<file path="config.mk">
export PLATFORM = ihp-sg13g2
export DESIGN_NAME = trit_addr_scanner
export DESIGN_NICKNAME = d
export VERILOG_FILES = /design/src/rtl/trit_addr_scanner.sv
export SDC_FILE = /design/constraint.sdc
export NUM_CORES = 1
export LEC_CHECK = 0
export ABC_AREA = 1
export ABC_CLOCK_PERIOD_IN_PS = 3250
export CAP_MARGIN = 20
export CELL_PAD_IN_SITES_DETAIL_PLACEMENT = 2
export CELL_PAD_IN_SITES_GLOBAL_PLACEMENT = 2
export CORE_AREA = 35 35 159 150
export DETAILED_ROUTE_END_ITERATION = 6
export DIE_AREA = 0 0 194 185
export DONT_BUFFER_PORTS = 1
export PLACE_DENSITY = 0.84
export SETUP_SLACK_MARGIN = 0.15
export SYNTH_ARGS = -nofsm -noshare
export SYNTH_HDL_FRONTEND = slang
export SYNTH_SLANG_ARGS = --single-unit
</file>
<file path="constraint.sdc">
create_clock -name clk -period 3.25 [get_ports clk]
set_input_delay 0.4875 -clock clk [delete_from_list [all_inputs] [get_ports clk]]
set_output_delay 0.4875 -clock clk [all_outputs]
set_load 0.02 [all_outputs]
</file>
<file path="src/rtl/trit_addr_scanner.sv">
// trit_addr_scanner: tri-state address pin reader.
// Alternating weak pulls classify pins as high/low/float, debounced over scans.
module trit_addr_scanner #(
  parameter int N         = 8,
  parameter int SETTLE    = 4,
  parameter int STABLE    = 2,
  parameter int MAX_SCANS = 16
) (
  input  logic         clk,
  input  logic         rst,
  input  logic         start,
  input  logic         cont,
  input  logic [N-1:0] pin_in,
  output logic         pull_en,
  output logic         pull_sel,
  output logic [N-1:0] A_01,
  output logic [N-1:0] A_F,
  output logic         valid,
  output logic         busy,
  output logic         changed,
  output logic         err
);

  localparam int CW = $clog2(SETTLE + 1);
  localparam int MW = $clog2(STABLE + 1);
  localparam int SW = $clog2(MAX_SCANS + 1);

  localparam logic [CW-1:0] LAST = CW'(SETTLE - 1);
  localparam logic [MW-1:0] MFULL = MW'(STABLE);
  localparam logic [SW-1:0] SMAX = SW'(MAX_SCANS);

  typedef enum logic [1:0] {
    IDLE,
    UP,
    DN,
    EVAL
  } state_t;

  state_t        state_q, state_d;
  logic [CW-1:0] cnt_q, cnt_d;
  logic [MW-1:0] match_q, match_d;
  logic [SW-1:0] scans_q, scans_d;
  logic [N-1:0]  s_up_q, s_up_d;
  logic [N-1:0]  s_dn_q, s_dn_d;
  logic [N-1:0]  cl_q, cl_d;
  logic [N-1:0]  cf_q, cf_d;
  logic [N-1:0]  a01_q, a01_d;
  logic [N-1:0]  af_q, af_d;
  logic          valid_q, valid_d;
  logic          chg_q, chg_d;
  logic          err_q, err_d;

  logic [N-1:0]  lvl, flt;
  logic          bad, same, commit;

  // Per-pin classification of the two pull samples.
  always_comb begin
    lvl  = s_up_q & s_dn_q;
    flt  = s_up_q & ~s_dn_q;
    bad  = |(~s_up_q & s_dn_q);
    same = (lvl == cl_q) && (flt == cf_q);
  end

  // Next-state: pull phase sequencing, debounce and commit.
  always_comb begin
    state_d = state_q;
    cnt_d   = cnt_q;
    match_d = match_q;
    scans_d = scans_q;
    s_up_d  = s_up_q;
    s_dn_d  = s_dn_q;
    cl_d    = cl_q;
    cf_d    = cf_q;
    a01_d   = a01_q;
    af_d    = af_q;
    valid_d = valid_q;
    chg_d   = 1'b0;
    err_d   = err_q;
    commit  = 1'b0;
    unique case (state_q)
      IDLE: begin
        if (start) begin
          state_d = UP;
          cnt_d   = '0;
          err_d   = 1'b0;
          scans_d = '0;
          match_d = '0;
        end
      end
      UP: begin
        if (cnt_q == LAST) begin
          s_up_d  = pin_in;
          cnt_d   = '0;
          state_d = DN;
        end else begin
          cnt_d = cnt_q + 1'b1;
        end
      end
      DN: begin
        if (cnt_q == LAST) begin
          s_dn_d  = pin_in;
          cnt_d   = '0;
          state_d = EVAL;
        end else begin
          cnt_d = cnt_q + 1'b1;
        end
      end
      EVAL: begin
        scans_d = scans_q + 1'b1;
        if (bad) begin
          match_d = '0;
          err_d   = 1'b1;
        end else if (same) begin
          if (match_q != MFULL) begin
            match_d = match_q + 1'b1;
            commit  = (match_d == MFULL);
          end
        end else begin
          cl_d    = lvl;
          cf_d    = flt;
          match_d = MW'(1);
          commit  = (match_d == MFULL);
        end
        if (commit) begin
          a01_d   = lvl;
          af_d    = flt;
          valid_d = 1'b1;
          chg_d   = !valid_q || (lvl != a01_q) || (flt != af_q);
          scans_d = '0;
        end
        if (commit && !cont) begin
          state_d = IDLE;
        end else if (!commit && scans_d >= SMAX) begin
          state_d = IDLE;
          err_d   = 1'b1;
        end else begin
          state_d = UP;
        end
      end
      default: state_d = IDLE;
    endcase
  end

  // State register with synchronous reset.
  always_ff @(posedge clk) begin
    if (rst) begin
      state_q <= IDLE;
      cnt_q   <= '0;
      match_q <= '0;
      scans_q <= '0;
      s_up_q  <= '0;
      s_dn_q  <= '0;
      cl_q    <= '0;
      cf_q    <= '0;
      a01_q   <= '0;
      af_q    <= '0;
      valid_q <= 1'b0;
      chg_q   <= 1'b0;
      err_q   <= 1'b0;
    end else begin
      state_q <= state_d;
      cnt_q   <= cnt_d;
      match_q <= match_d;
      scans_q <= scans_d;
      s_up_q  <= s_up_d;
      s_dn_q  <= s_dn_d;
      cl_q    <= cl_d;
      cf_q    <= cf_d;
      a01_q   <= a01_d;
      af_q    <= af_d;
      valid_q <= valid_d;
      chg_q   <= chg_d;
      err_q   <= err_d;
    end
  end

  // Pull controls and status decoded from state.
  always_comb begin
    pull_en  = (state_q == UP) || (state_q == DN);
    pull_sel = (state_q == UP);
    busy     = (state_q != IDLE);
    A_01     = a01_q;
    A_F      = af_q;
    valid    = valid_q;
    changed  = chg_q;
    err      = err_q;
  end

endmodule

</file>
==> reports/qor.yml, run 1 <==
timing:
  worst_pin_slew_ns: 0.334
  slew_headroom: 0.867
  fin_crit_ns: 1.85
  rsz0062_at_grt: "false"
  worst_clock_skew_ns: 0.00829
  report.final.slew_viol_count: 0
  post-route-period-util: 0.569
  setup_violations: 0
  setup_ws_ns: 1.40
  fmax_mhz: 540
  hold_viol: 0
  fin_tns_setup_ns: 0
  drv_fanout: 1
critical_path:
  startpoint_type: "register"
  arrival_ns: 2.07
  worst-endpoint-required_ns: 3.47
  endpoint_kind: "register"
  critical-path-max-stage-delay_ns: 0.26
  crit_top_cell: "buf_1"
  worst-setup-path-type: "register to register"
  path_cells: "inv_1, a22oi_1, and2_1, nand2b_1, nor2b_1, nand2_2, nor2_2, buf_1, buf_1, o21ai_1, a21oi_2"
  slowest_stage: "buf_1"
  crit_fanout: 8
yosys:
  syn_area_um2: 6110
  ys_types: 30
  synthCells: 389
  ys_ff_latch: 63
  yosysWarnings: 1
  syn_avg_cell_area_um2: 15.7
  ys_seq_area_frac: 0.505
clock_network:
  cts.sinks: 63
  clk_path_buf_depth: 2
  cts.clk_slew.worst_paths_ns: 0.03
  clk_latency_ns: 0.34
  ctsResizeCount: 0
  cts_buffers: 17
  htree_num_levels: 4
  postCtsSetupBuffers: 0
  cts-root-buf: "buf_4"
  ctsHoldBuffers: 0
  cts_tree: "built"
finish:
  final_cell_mix: "dfrbpq_1, tiehi, o21ai_1, a21oi_1, inv_1"
  fin_nets: 488
  drive_above_1_share: 0.141
  area_delta_synth_final_pct: 13.2
  diodes: 0
floorplanning:
  top_level_ports: 34
  die_w_um: 194
  tap_cells: 0
  die_area_um2: 35900
  core_um2: 13600
  rows: 29
  start_util: 0.450
  die_height_um: 185
detailed_routing:
  viasPerCell: 5.65
  drtAntennaViolNets: 0
  dr_wl_metal4_um: 109
  drc_errors: 0
  wl_metal3_mm: 6.08
  drtIter0Drc: 129
  routed_wl_mm: 13.0
  wl_per_cell_um: 27.3
  drt_pass1_iterations: 4
  num_vias: 2684
  drt-metal2-wl_mm: 6.77
placed_design:
  place_ws_ns: 1.42
  gp_congestion: 0.493
  place_hpwl_mm: 10.5
  port_buffers: 0
global_routing:
  grt.overflow.total: 0
  use_metal2: 0.119
  globalRoutemetal3Util: 0.0867
  first_global_vias: 2949
  grt_max_degree: 17
  antenna_found_initial: 0
  grt-busiest-layer: "Metal2"
  grt_use_metal4: 0
  grt.total_usage: 0.0506
  grt_first_pass_wirelength_mm: 20.1
outcome:
  violations: "max-fanout violations"
  outcome: "finished with violations"
power:
  p_leak_nw: 431
  ir_drop_mv: 3.29
  powerDensity_nw_per_um2: 248
run:
  max_cap_violations: 0
worst_hold_path:
  hold_class: "primary input to register"
sequential cells by signal (all words and copies together), names as in the netlist:
| signal | flops |
|---|---|
| scans_q | 5 |
| A_F | 8 |
| changed | 1 |
| cnt_q | 3 |
| valid | 1 |
| s_up_q | 8 |
| s_dn_q | 8 |
| state_q | 2 |
| cf_q | 8 |
| A_01 | 8 |
| err | 1 |
| cl_q | 8 |
| match_q | 2 |
metrics by stage:
step / instances / hold WS [ns] / util / total power, mW / area, um^2
CTS: 475 / 0.197 / 0.510 / 1.72 / 6920
global placement: 457 / 0.269 / 0.481 / 1.13 / 6520
finish: 475 / 0.198 / 0.510 / 1.72 / 6920
floorplan: 451 / 0.257 / - / 1.12 / 6560
detailed placement: 457 / 0.270 / 0.481 / 1.13 / 6520
global route: 475 / 0.167 / 0.510 / 1.77 / 6920
area by class of cell:
| type | count | area [um^2] |
|---|---|---|
| clock inverters | 1 | 5.44 |
| flip-flops and latches | 63 | 3090 |
| repair buffers | 19 | 138 |
| multi-input cells | 259 | 2520 |
| inverters | 53 | 323 |
| clock buffers | 17 | 392 |
| tie cells | 63 | 457 |
| fillers | 897 | 6650 |
metal layers:
metal	vias up	part of all wire
Metal5	-	0
Metal4	0	0.0084
Metal3	24	0.47
Metal2	1199	0.52
Metal1	1461	-
synthesized netlist by cell type:
| cell | instances | area share |
|---|---|---|
| nand4_1 | 3 | 0.0053 |
| nand2b_1 | 3 | 0.0045 |
| a21o_1 | 4 | 0.0083 |
| nand2_2 | 21 | 0.037 |
| inv_1 | 44 | 0.039 |
| nor3_1 | 9 | 0.013 |
| o21ai_1 | 52 | 0.077 |
| xnor2_1 | 8 | 0.019 |
| dfrbpq_1 | 63 | 0.50 |
| nor2_1 | 24 | 0.028 |
| buf_8 | 4 | 0.015 |
| nor2_2 | 5 | 0.0089 |
| nand2b_2 | 1 | 0.0024 |
| inv_2 | 4 | 0.0047 |
| nor2b_1 | 2 | 0.0030 |
| a21oi_2 | 14 | 0.033 |
| nor4_1 | 1 | 0.0018 |
| nand2_1 | 32 | 0.038 |
| a221oi_1 | 3 | 0.0071 |
| a21oi_1 | 46 | 0.068 |
| buf_4 | 2 | 0.0047 |
| nand3b_1 | 1 | 0.0021 |
| tiehi | 1 | 0.0012 |
| xor2_1 | 8 | 0.019 |
| inv_4 | 5 | 0.0089 |
| buf_2 | 2 | 0.0030 |
| buf_1 | 5 | 0.0059 |
| and2_1 | 2 | 0.0030 |
| nand3_1 | 12 | 0.018 |
| a22oi_1 | 8 | 0.014 |
kinds of logic after synthesis:
family	synth area share
AND/OR/NAND/NOR	0.166
flip-flops	0.505
other	0.00119
buffers and inverters	0.0819
XOR/XNOR	0.0380
AO/OA/AOI/OAI	0.208
power breakdown:
group | internal (mW) | switching (mW)
sequential | 1.06 | 0.00457
combinational | 0.0132 | 0.0436
clock | 0.372 | 0.223
total | 1.44 | 0.271
final timing paths:
check / start / slack [ns] / endpoint / cells past startpoint
worst max-delay path: s_up_q[1] / 1.40 / A_01[5] / 11
worst min-delay path: rst / 0.20 / scans_q[2] / 1
worst max register to register: s_up_q[1] / 1.40 / A_01[5] / 11
worst min register to register: cnt_q[2] / 0.28 / cnt_q[2] / 1
critical path: cells and delay by family (launching register included):
family | cells | cell delay [ns]
simple gates | 5 | 0.65
buf+inv | 3 | 0.55
flops | 1 | 0.23
compound gates | 3 | 0.29
No activity file was read; power rests on OpenSTA's default activity.
==> inputs of run 2 (changes only) <==
- ABC_CLOCK_PERIOD_IN_PS: 3250 -> 1900
- CORE_AREA: 35 35 159 150 -> 35 35 165 155
- DIE_AREA: 0 0 194 185 -> 0 0 200 190
- PLACE_DENSITY: 0.84 -> 0.77
- clock period: 3.25 -> 1.9 ns (I/O delays scaled with it)
==> run 2 against run 1 <==
  * The flow still finishes with violations (max-fanout violations)
  * First-iteration DRC count is 43% lower
  * Setup slack worse by 1.1 ns
  * Die area is 5.9% higher
  * Combinational power is 85% higher
  * Critical endpoint is now A_01[1]
  * Highest routed layer is now Metal5
==> reports/qor.yml, run 2 (synthesis gave the netlist of run 1 again) <==
outcome:
  outcome: "finished with violations"
  violations: "max-fanout violations"
timing:
  drv_fanout: 1  # unchanged
  post-route-period-util: 0.843  # +0.274
  fmax_mhz: 624  # +15%
  holdWs_ns: 0.0129  # -0.185 ns
  report.final.slew_viol_count: 0  # unchanged
  rsz0062_at_grt: "false"
  setup_violations: 0  # unchanged
  slew_headroom: 0.894  # +0.0272
  worst_pin_slew_ns: 0.266  # -0.0681 ns
  worst_clock_skew_ns: 0.00409  # -0.00420 ns
  hold_viol: 0  # unchanged
  fin_tns_setup_ns: 0  # unchanged
  fin_crit_ns: 1.60  # -0.248 ns
global_routing:
  antenna_found_initial: 0  # unchanged
  grt_max_degree: 17  # unchanged
  grt.total_usage: 0.0494  # -0.00115
  grt.overflow.total: 0  # unchanged
  grt_first_pass_wirelength_mm: 21.2  # +5.3%
  first_global_vias: 3091  # +4.8%
critical_path:
  crit_family: "simple AND/OR/NAND/NOR gates"
  reg2reg_to: "A_01[1]"
  critPathBufInv: 3  # unchanged
  critical-path-max-stage-delay_ns: 0.22  # -0.04 ns
  cp.depth: 13  # +2
  r2r_cells: 13  # +2
  r2r_slack_ns: 0.30  # -1.10 ns
  arrival_ns: 1.81  # -0.26 ns
  worst-setup-path-type: "register to register"
  worst-endpoint-required_ns: 2.10  # -1.37 ns
  crit_fanout: 8  # unchanged
  r2r-start: "s_dn_q[2]"
  path_cells: "inv_4, nand2_2, xnor2_1, nand2_1, nor2_2, nand2_2, nor2_2, nand2_2, nor2_2, buf_8, buf_1, o21ai_1, a21oi_2"
  startpoint_type: "register"
  endpoint: "A_01[1]"
  endpoint_kind: "register"
  slowest_stage: "dfrbpq_1"
  crit_start: "s_dn_q[2]"
finish:
  area_delta_synth_final_pct: 15.0
  diodes: 0  # unchanged
  drive_above_1_share: 0.144  # +0.00328
  design_area_um2: 7030  # +1.6%
  final_core_util: 0.463  # -0.0468
  fin_nets: 498  # +2.0%
  final_cell_mix: "dfrbpq_1, tiehi, o21ai_1, a21oi_1, inv_1"
floorplanning:
  die_w_um: 200  # +3.1%
  rows: 31  # +6.9%
  core_um2: 15200  # +12%
  start_util: 0.403  # -0.0478
  tap_cells: 0  # unchanged
  die_area_um2: 38000  # +5.9%
  top_level_ports: 34  # unchanged
  die_height_um: 190  # +2.7%
clock_network:
  clk_path_buf_depth: 2  # unchanged
  cts-root-buf: "buf_4"
  cts.sinks: 63  # unchanged
  htree_num_levels: 4  # unchanged
  cts_tree: "built"
  cts_buffers: 17  # unchanged
  clk_latency_ns: 0.33  # about the same
  cts.clk_slew.worst_paths_ns: 0.03  # about the same
detailed_routing:
  drt_pass1_iterations: 4  # unchanged
  wl_metal3_mm: 6.24  # +2.7%
  drtIter0Drc: 73  # -43%
  routed_wl_mm: 13.5  # +3.9%
  viasPerCell: 5.69  # +0.67%
  drc_errors: 0  # unchanged
  drt-metal2-wl_mm: 7.16  # +5.7%
  dr_wl_metal4_um: 52  # -52%
  num_vias: 2759  # +2.8%
  wl_per_cell_um: 27.8  # +1.7%
  drtAntennaViolNets: 0  # unchanged
run:
  max_cap_violations: 0  # unchanged
power:
  powerDensity_nw_per_um2: 418  # +69%
  p_leak_nw: 526  # +22%
  ir_drop_mv: 3.28  # -0.52%
placed_design:
  gp_congestion: 0.487  # -1.2%
  place_hpwl_mm: 10.9  # +3.6%
  placed_area_um2: 6560  # +0.58%
  port_buffers: 0  # unchanged
worst_hold_path:
  hold_class: "primary input to register"
## run 2: changes by cell type in the layout (fill, tap and decap cells not counted), sizes merged
cell         delta
dlygate4sd3     +2
buf             +8
## run 2: final cells by class
type                       count  area [um^2]
fill                        1018         8150
sequential                    63         3090
multi-input combinational    259         2520
tie                           63          457
clock buffer                  17          392
inverter                      53          323
timing repair buffer          29          249
clock inverter                 1         5.44
## run 2: worst min path at each step
stage          startpoint          to  slack, ns  cells after the start
6_report              rst  state_q[1]       0.01                      1
5_1_grt               rst  scans_q[0]      0.005                      1
4_1_cts               rst       valid      0.004                      1
3_5_place_dp     cnt_q[2]    cnt_q[2]       0.27                      1
3_3_place_gp     cnt_q[2]    cnt_q[2]       0.27                      1
2_1_floorplan    cnt_q[2]    cnt_q[2]       0.26                      1
## run 2: repair_timing
item,4_1_cts,5_1_grt
setup buffers,0,3
hold buffers,1,1
resized for setup,0,1
setup endpoints to repair,0,17
endpoints found under the hold margin,1,3
## run 2: per-stage QoR
step	setup slack, ns	instances	power (mW)
2_1_floorplan	0.648	451	1.91
5_1_grt	0.151	485	3.03
4_1_cts	0.246	481	2.96
3_3_place_gp	0.331	462	1.93
3_5_place_dp	0.263	462	1.94
6_report	0.298	485	2.94
## run 2: per-layer routing
metal   track usage  vias to the layer above  share of wire
Metal1            -                     1479              -
Metal2        0.119                     1258           0.53
Metal3       0.0819                       20           0.46
Metal4            0                        2         0.0039
Metal5            0                        -        0.00052
## run 2: power breakdown
group	total [mW]	switching (mW)	internal, mW
Clock	1.01	0.379	0.634
Sequential	1.82	0.00719	1.81
Combinational	0.105	0.0787	0.0259
Total	2.94	0.465	2.47
==> inputs of run 3 (changes only) <==
- ABC_CLOCK_PERIOD_IN_PS: 1900 -> 1380
- CORE_AREA: 35 35 165 155 -> 35 35 172 161
- DIE_AREA: 0 0 200 190 -> 0 0 207 196
- PLACE_DENSITY: 0.77 -> 0.73
- clock period: 1.9 -> 1.38 ns (I/O delays scaled with it)
==> run 3 against run 2 <==
  * The run still ends with max-fanout violations unresolved
  * Sequential power increased by 38%
  * Cell area increased by 16%
  * Combinational power increased by 94%
  * First-iteration DRC count increased by 110%
  * Critical endpoint is now A_F[3]
==> reports/qor.yml, run 3 (synthesis gave the netlist of run 1 again) <==
floorplanning:
  tap_cells: 0  # unchanged
  top_level_ports: 34  # unchanged
  die_area_um2: 40600  # +6.8%
  die_w_um: 207  # +3.5%
  rows: 32  # +3.2%
  core_um2: 16500  # +9.0%
  start_util: 0.370  # -0.0331
  die_height_um: 196  # +3.2%
placed_design:
  place_ws_ns: -0.0929  # -0.356 ns
  place_hpwl_mm: 11.4  # +4.4%
  place_inst: 492  # +6.5%
  port_buffers: 0  # unchanged
  placed_area_um2: 6910  # +5.3%
  gp_congestion: 0.490  # +0.62%
critical_path:
  endpoint_kind: "register"
  critical-path-max-stage-delay_ns: 0.21  # about the same
  r2r_cells: 12  # -1
  crit_fanout: 7  # -1
  path_cells: "inv_2, a22oi_1, and2_1, nand2b_1, buf_8, nor2b_2, nand2_2, nor2_2, buf_8, buf_8, o21ai_1, a21oi_2"
  reg2reg_to: "A_F[3]"
  r2r_slack_ns: 0.02  # -0.28 ns
  arrival_ns: 1.57  # -0.24 ns
  worst-endpoint-required_ns: 1.59  # -0.51 ns
  crit_top_cell: "buf_8"
  startpoint_type: "register"
  slowest_stage: "dfrbpq_2"
  worst-setup-path-type: "register to register"
  r2r-start: "s_up_q[7]"
clock_network:
  cts_buffers: 17  # unchanged
  clk_path_buf_depth: 2  # unchanged
  cts_tree: "built"
  htree_num_levels: 4  # unchanged
  cts-root-buf: "buf_4"
  cts.sinks: 63  # unchanged
  cts.clk_slew.worst_paths_ns: 0.03  # about the same
  clk_latency_ns: 0.33  # about the same
finish:
  final_core_util: 0.495  # +0.0319
  fin_nets: 560  # +12%
  area_delta_synth_final_pct: 33.9
  drive_above_1_share: 0.255  # +0.111
  diodes: 0  # unchanged
  final_common_cell: "buf_1"
  final_cell_mix: "buf_1, tiehi, o21ai_1, dfrbpq_1, a21oi_1"
  design_area_um2: 8190  # +16%
  final_cells: 560  # +15%
global_routing:
  grt_max_degree: 17  # unchanged
  first_global_vias: 3309  # +7.1%
  grt.total_usage: 0.0498  # +0.000441
  antenna_found_initial: 0  # unchanged
  grt_first_pass_wirelength_mm: 22.8  # +7.7%
  grt.overflow.total: 0  # unchanged
worst_hold_path:
  hold-path-cell-count: 2  # +1
  holdPathEnd: "s_up_q[2]"
  hold_class: "primary input to register"
  hp-start: "pin_in[2]"
outcome:
  violations: "max-fanout violations"
  outcome: "finished with violations"
run:
  max_cap_violations: 0  # unchanged
detailed_routing:
  drtAntennaViolNets: 0  # unchanged
  num_vias: 3013  # +9.2%
  wl_per_cell_um: 27.3  # -1.6%
  wl_metal3_mm: 6.73  # +7.7%
  dr_wl_metal4_um: 193  # +270%
  routed_wl_mm: 15.3  # +14%
  viasPerCell: 5.38  # -5.4%
  drt-metal2-wl_mm: 8.37  # +17%
  drtIter0Drc: 153  # +110%
  drc_errors: 0  # unchanged
  drt_pass1_iterations: 4  # unchanged
timing:
  fin_crit_ns: 1.36  # -0.240 ns
  setup_violations: 0  # unchanged
  fin_tns_setup_ns: 0  # unchanged
  worst_clock_skew_ns: 0.00443  # +0.000340 ns
  rsz0062_at_grt: "true"
  holdWs_ns: 0.0168  # +0.00394 ns
  post-route-period-util: 0.987  # +0.144
  fmax_mhz: 734  # +18%
  hold_viol: 0  # unchanged
  slew_headroom: 0.906  # +0.0123
  report.final.slew_viol_count: 0  # unchanged
  worst_pin_slew_ns: 0.235  # -0.0309 ns
  setup_ws_ns: 0.0176  # -0.280 ns
  drv_fanout: 1  # unchanged
power:
  p_sw_uw: 723  # +55%
  ir_drop_mv: 10.8  # +230%
  totalPowerFinal_mw: 4.28  # +46%
  p_int_mw: 3.55  # +44%
  combPwrFrac: 0.048  # +0.012
  p_leak_nw: 564  # +7.2%
  powerDensity_nw_per_um2: 522  # +25%
  p_seq_frac: 0.587  # -0.032
  sw_frac_of_total: 0.169  # +0.0107
  clockPowerShare: 0.365  # +0.020
## run 3: area by class of cell
cell class              instances  area (um^2)
clock inverters                 1         5.44
flip-flops and latches         63         3120
multi-input cells             259         2620
fillers                      1074         8360
repair buffers                 91         1140
inverters                      53          361
tie cells                      63          457
clock buffers                  30          486
## run 3: how the worst max path moves through the flow
stage | start | endpoint | slack [ns] | cells after the start
global placement | s_up_q[0] | A_F[7] | -0.02 | 11
floorplan | s_dn_q[5] | A_F[7] | 0.15 | 11
global route | s_up_q[7] | A_01[2] | -0.10 | 12
CTS | s_up_q[7] | A_01[1] | 0.06 | 12
detailed placement | s_up_q[0] | A_01[7] | -0.09 | 11
finish | s_up_q[7] | A_F[3] | 0.02 | 12
## run 3: power groups by stage
stage,Combinational (mW),Clock [mW],Sequential (mW)
after floorplan,0.107,0,2.53
after global placement,0.145,0,2.53
after detailed placement,0.150,0,2.53
after CTS,0.170,1.60,2.51
after global routing,0.229,1.68,2.51
final,0.204,1.56,2.51
## run 3: per-layer routing
layer / GRT usage / share of wire / vias up
Metal4: 0 / 0.013 / 0
Metal1: - / - / 1629
Metal5: 0 / 0 / -
Metal2: 0.122 / 0.55 / 1354
Metal3: 0.0808 / 0.44 / 30
## run 3: critical path, delay by kind of cell, from the launching register on
kind / cells / cell delay, ns
AND/OR/NAND/NOR: 5 / 0.45
buffers and inverters: 4 / 0.34
AO/OA/AOI/OAI: 3 / 0.25
flip-flops: 1 / 0.21
## run 3: repair_timing
| item | in CTS | in global routing |
|---|---|---|
| hold buffers | 4 | 4 |
| endpoints found under the setup margin | 44 | 54 |
| gates resized for setup | 34 | 41 |
| endpoints found under the hold margin | 14 | 5 |
| pin swaps | 15 | 14 |
| setup buffers | 14 | 14 |
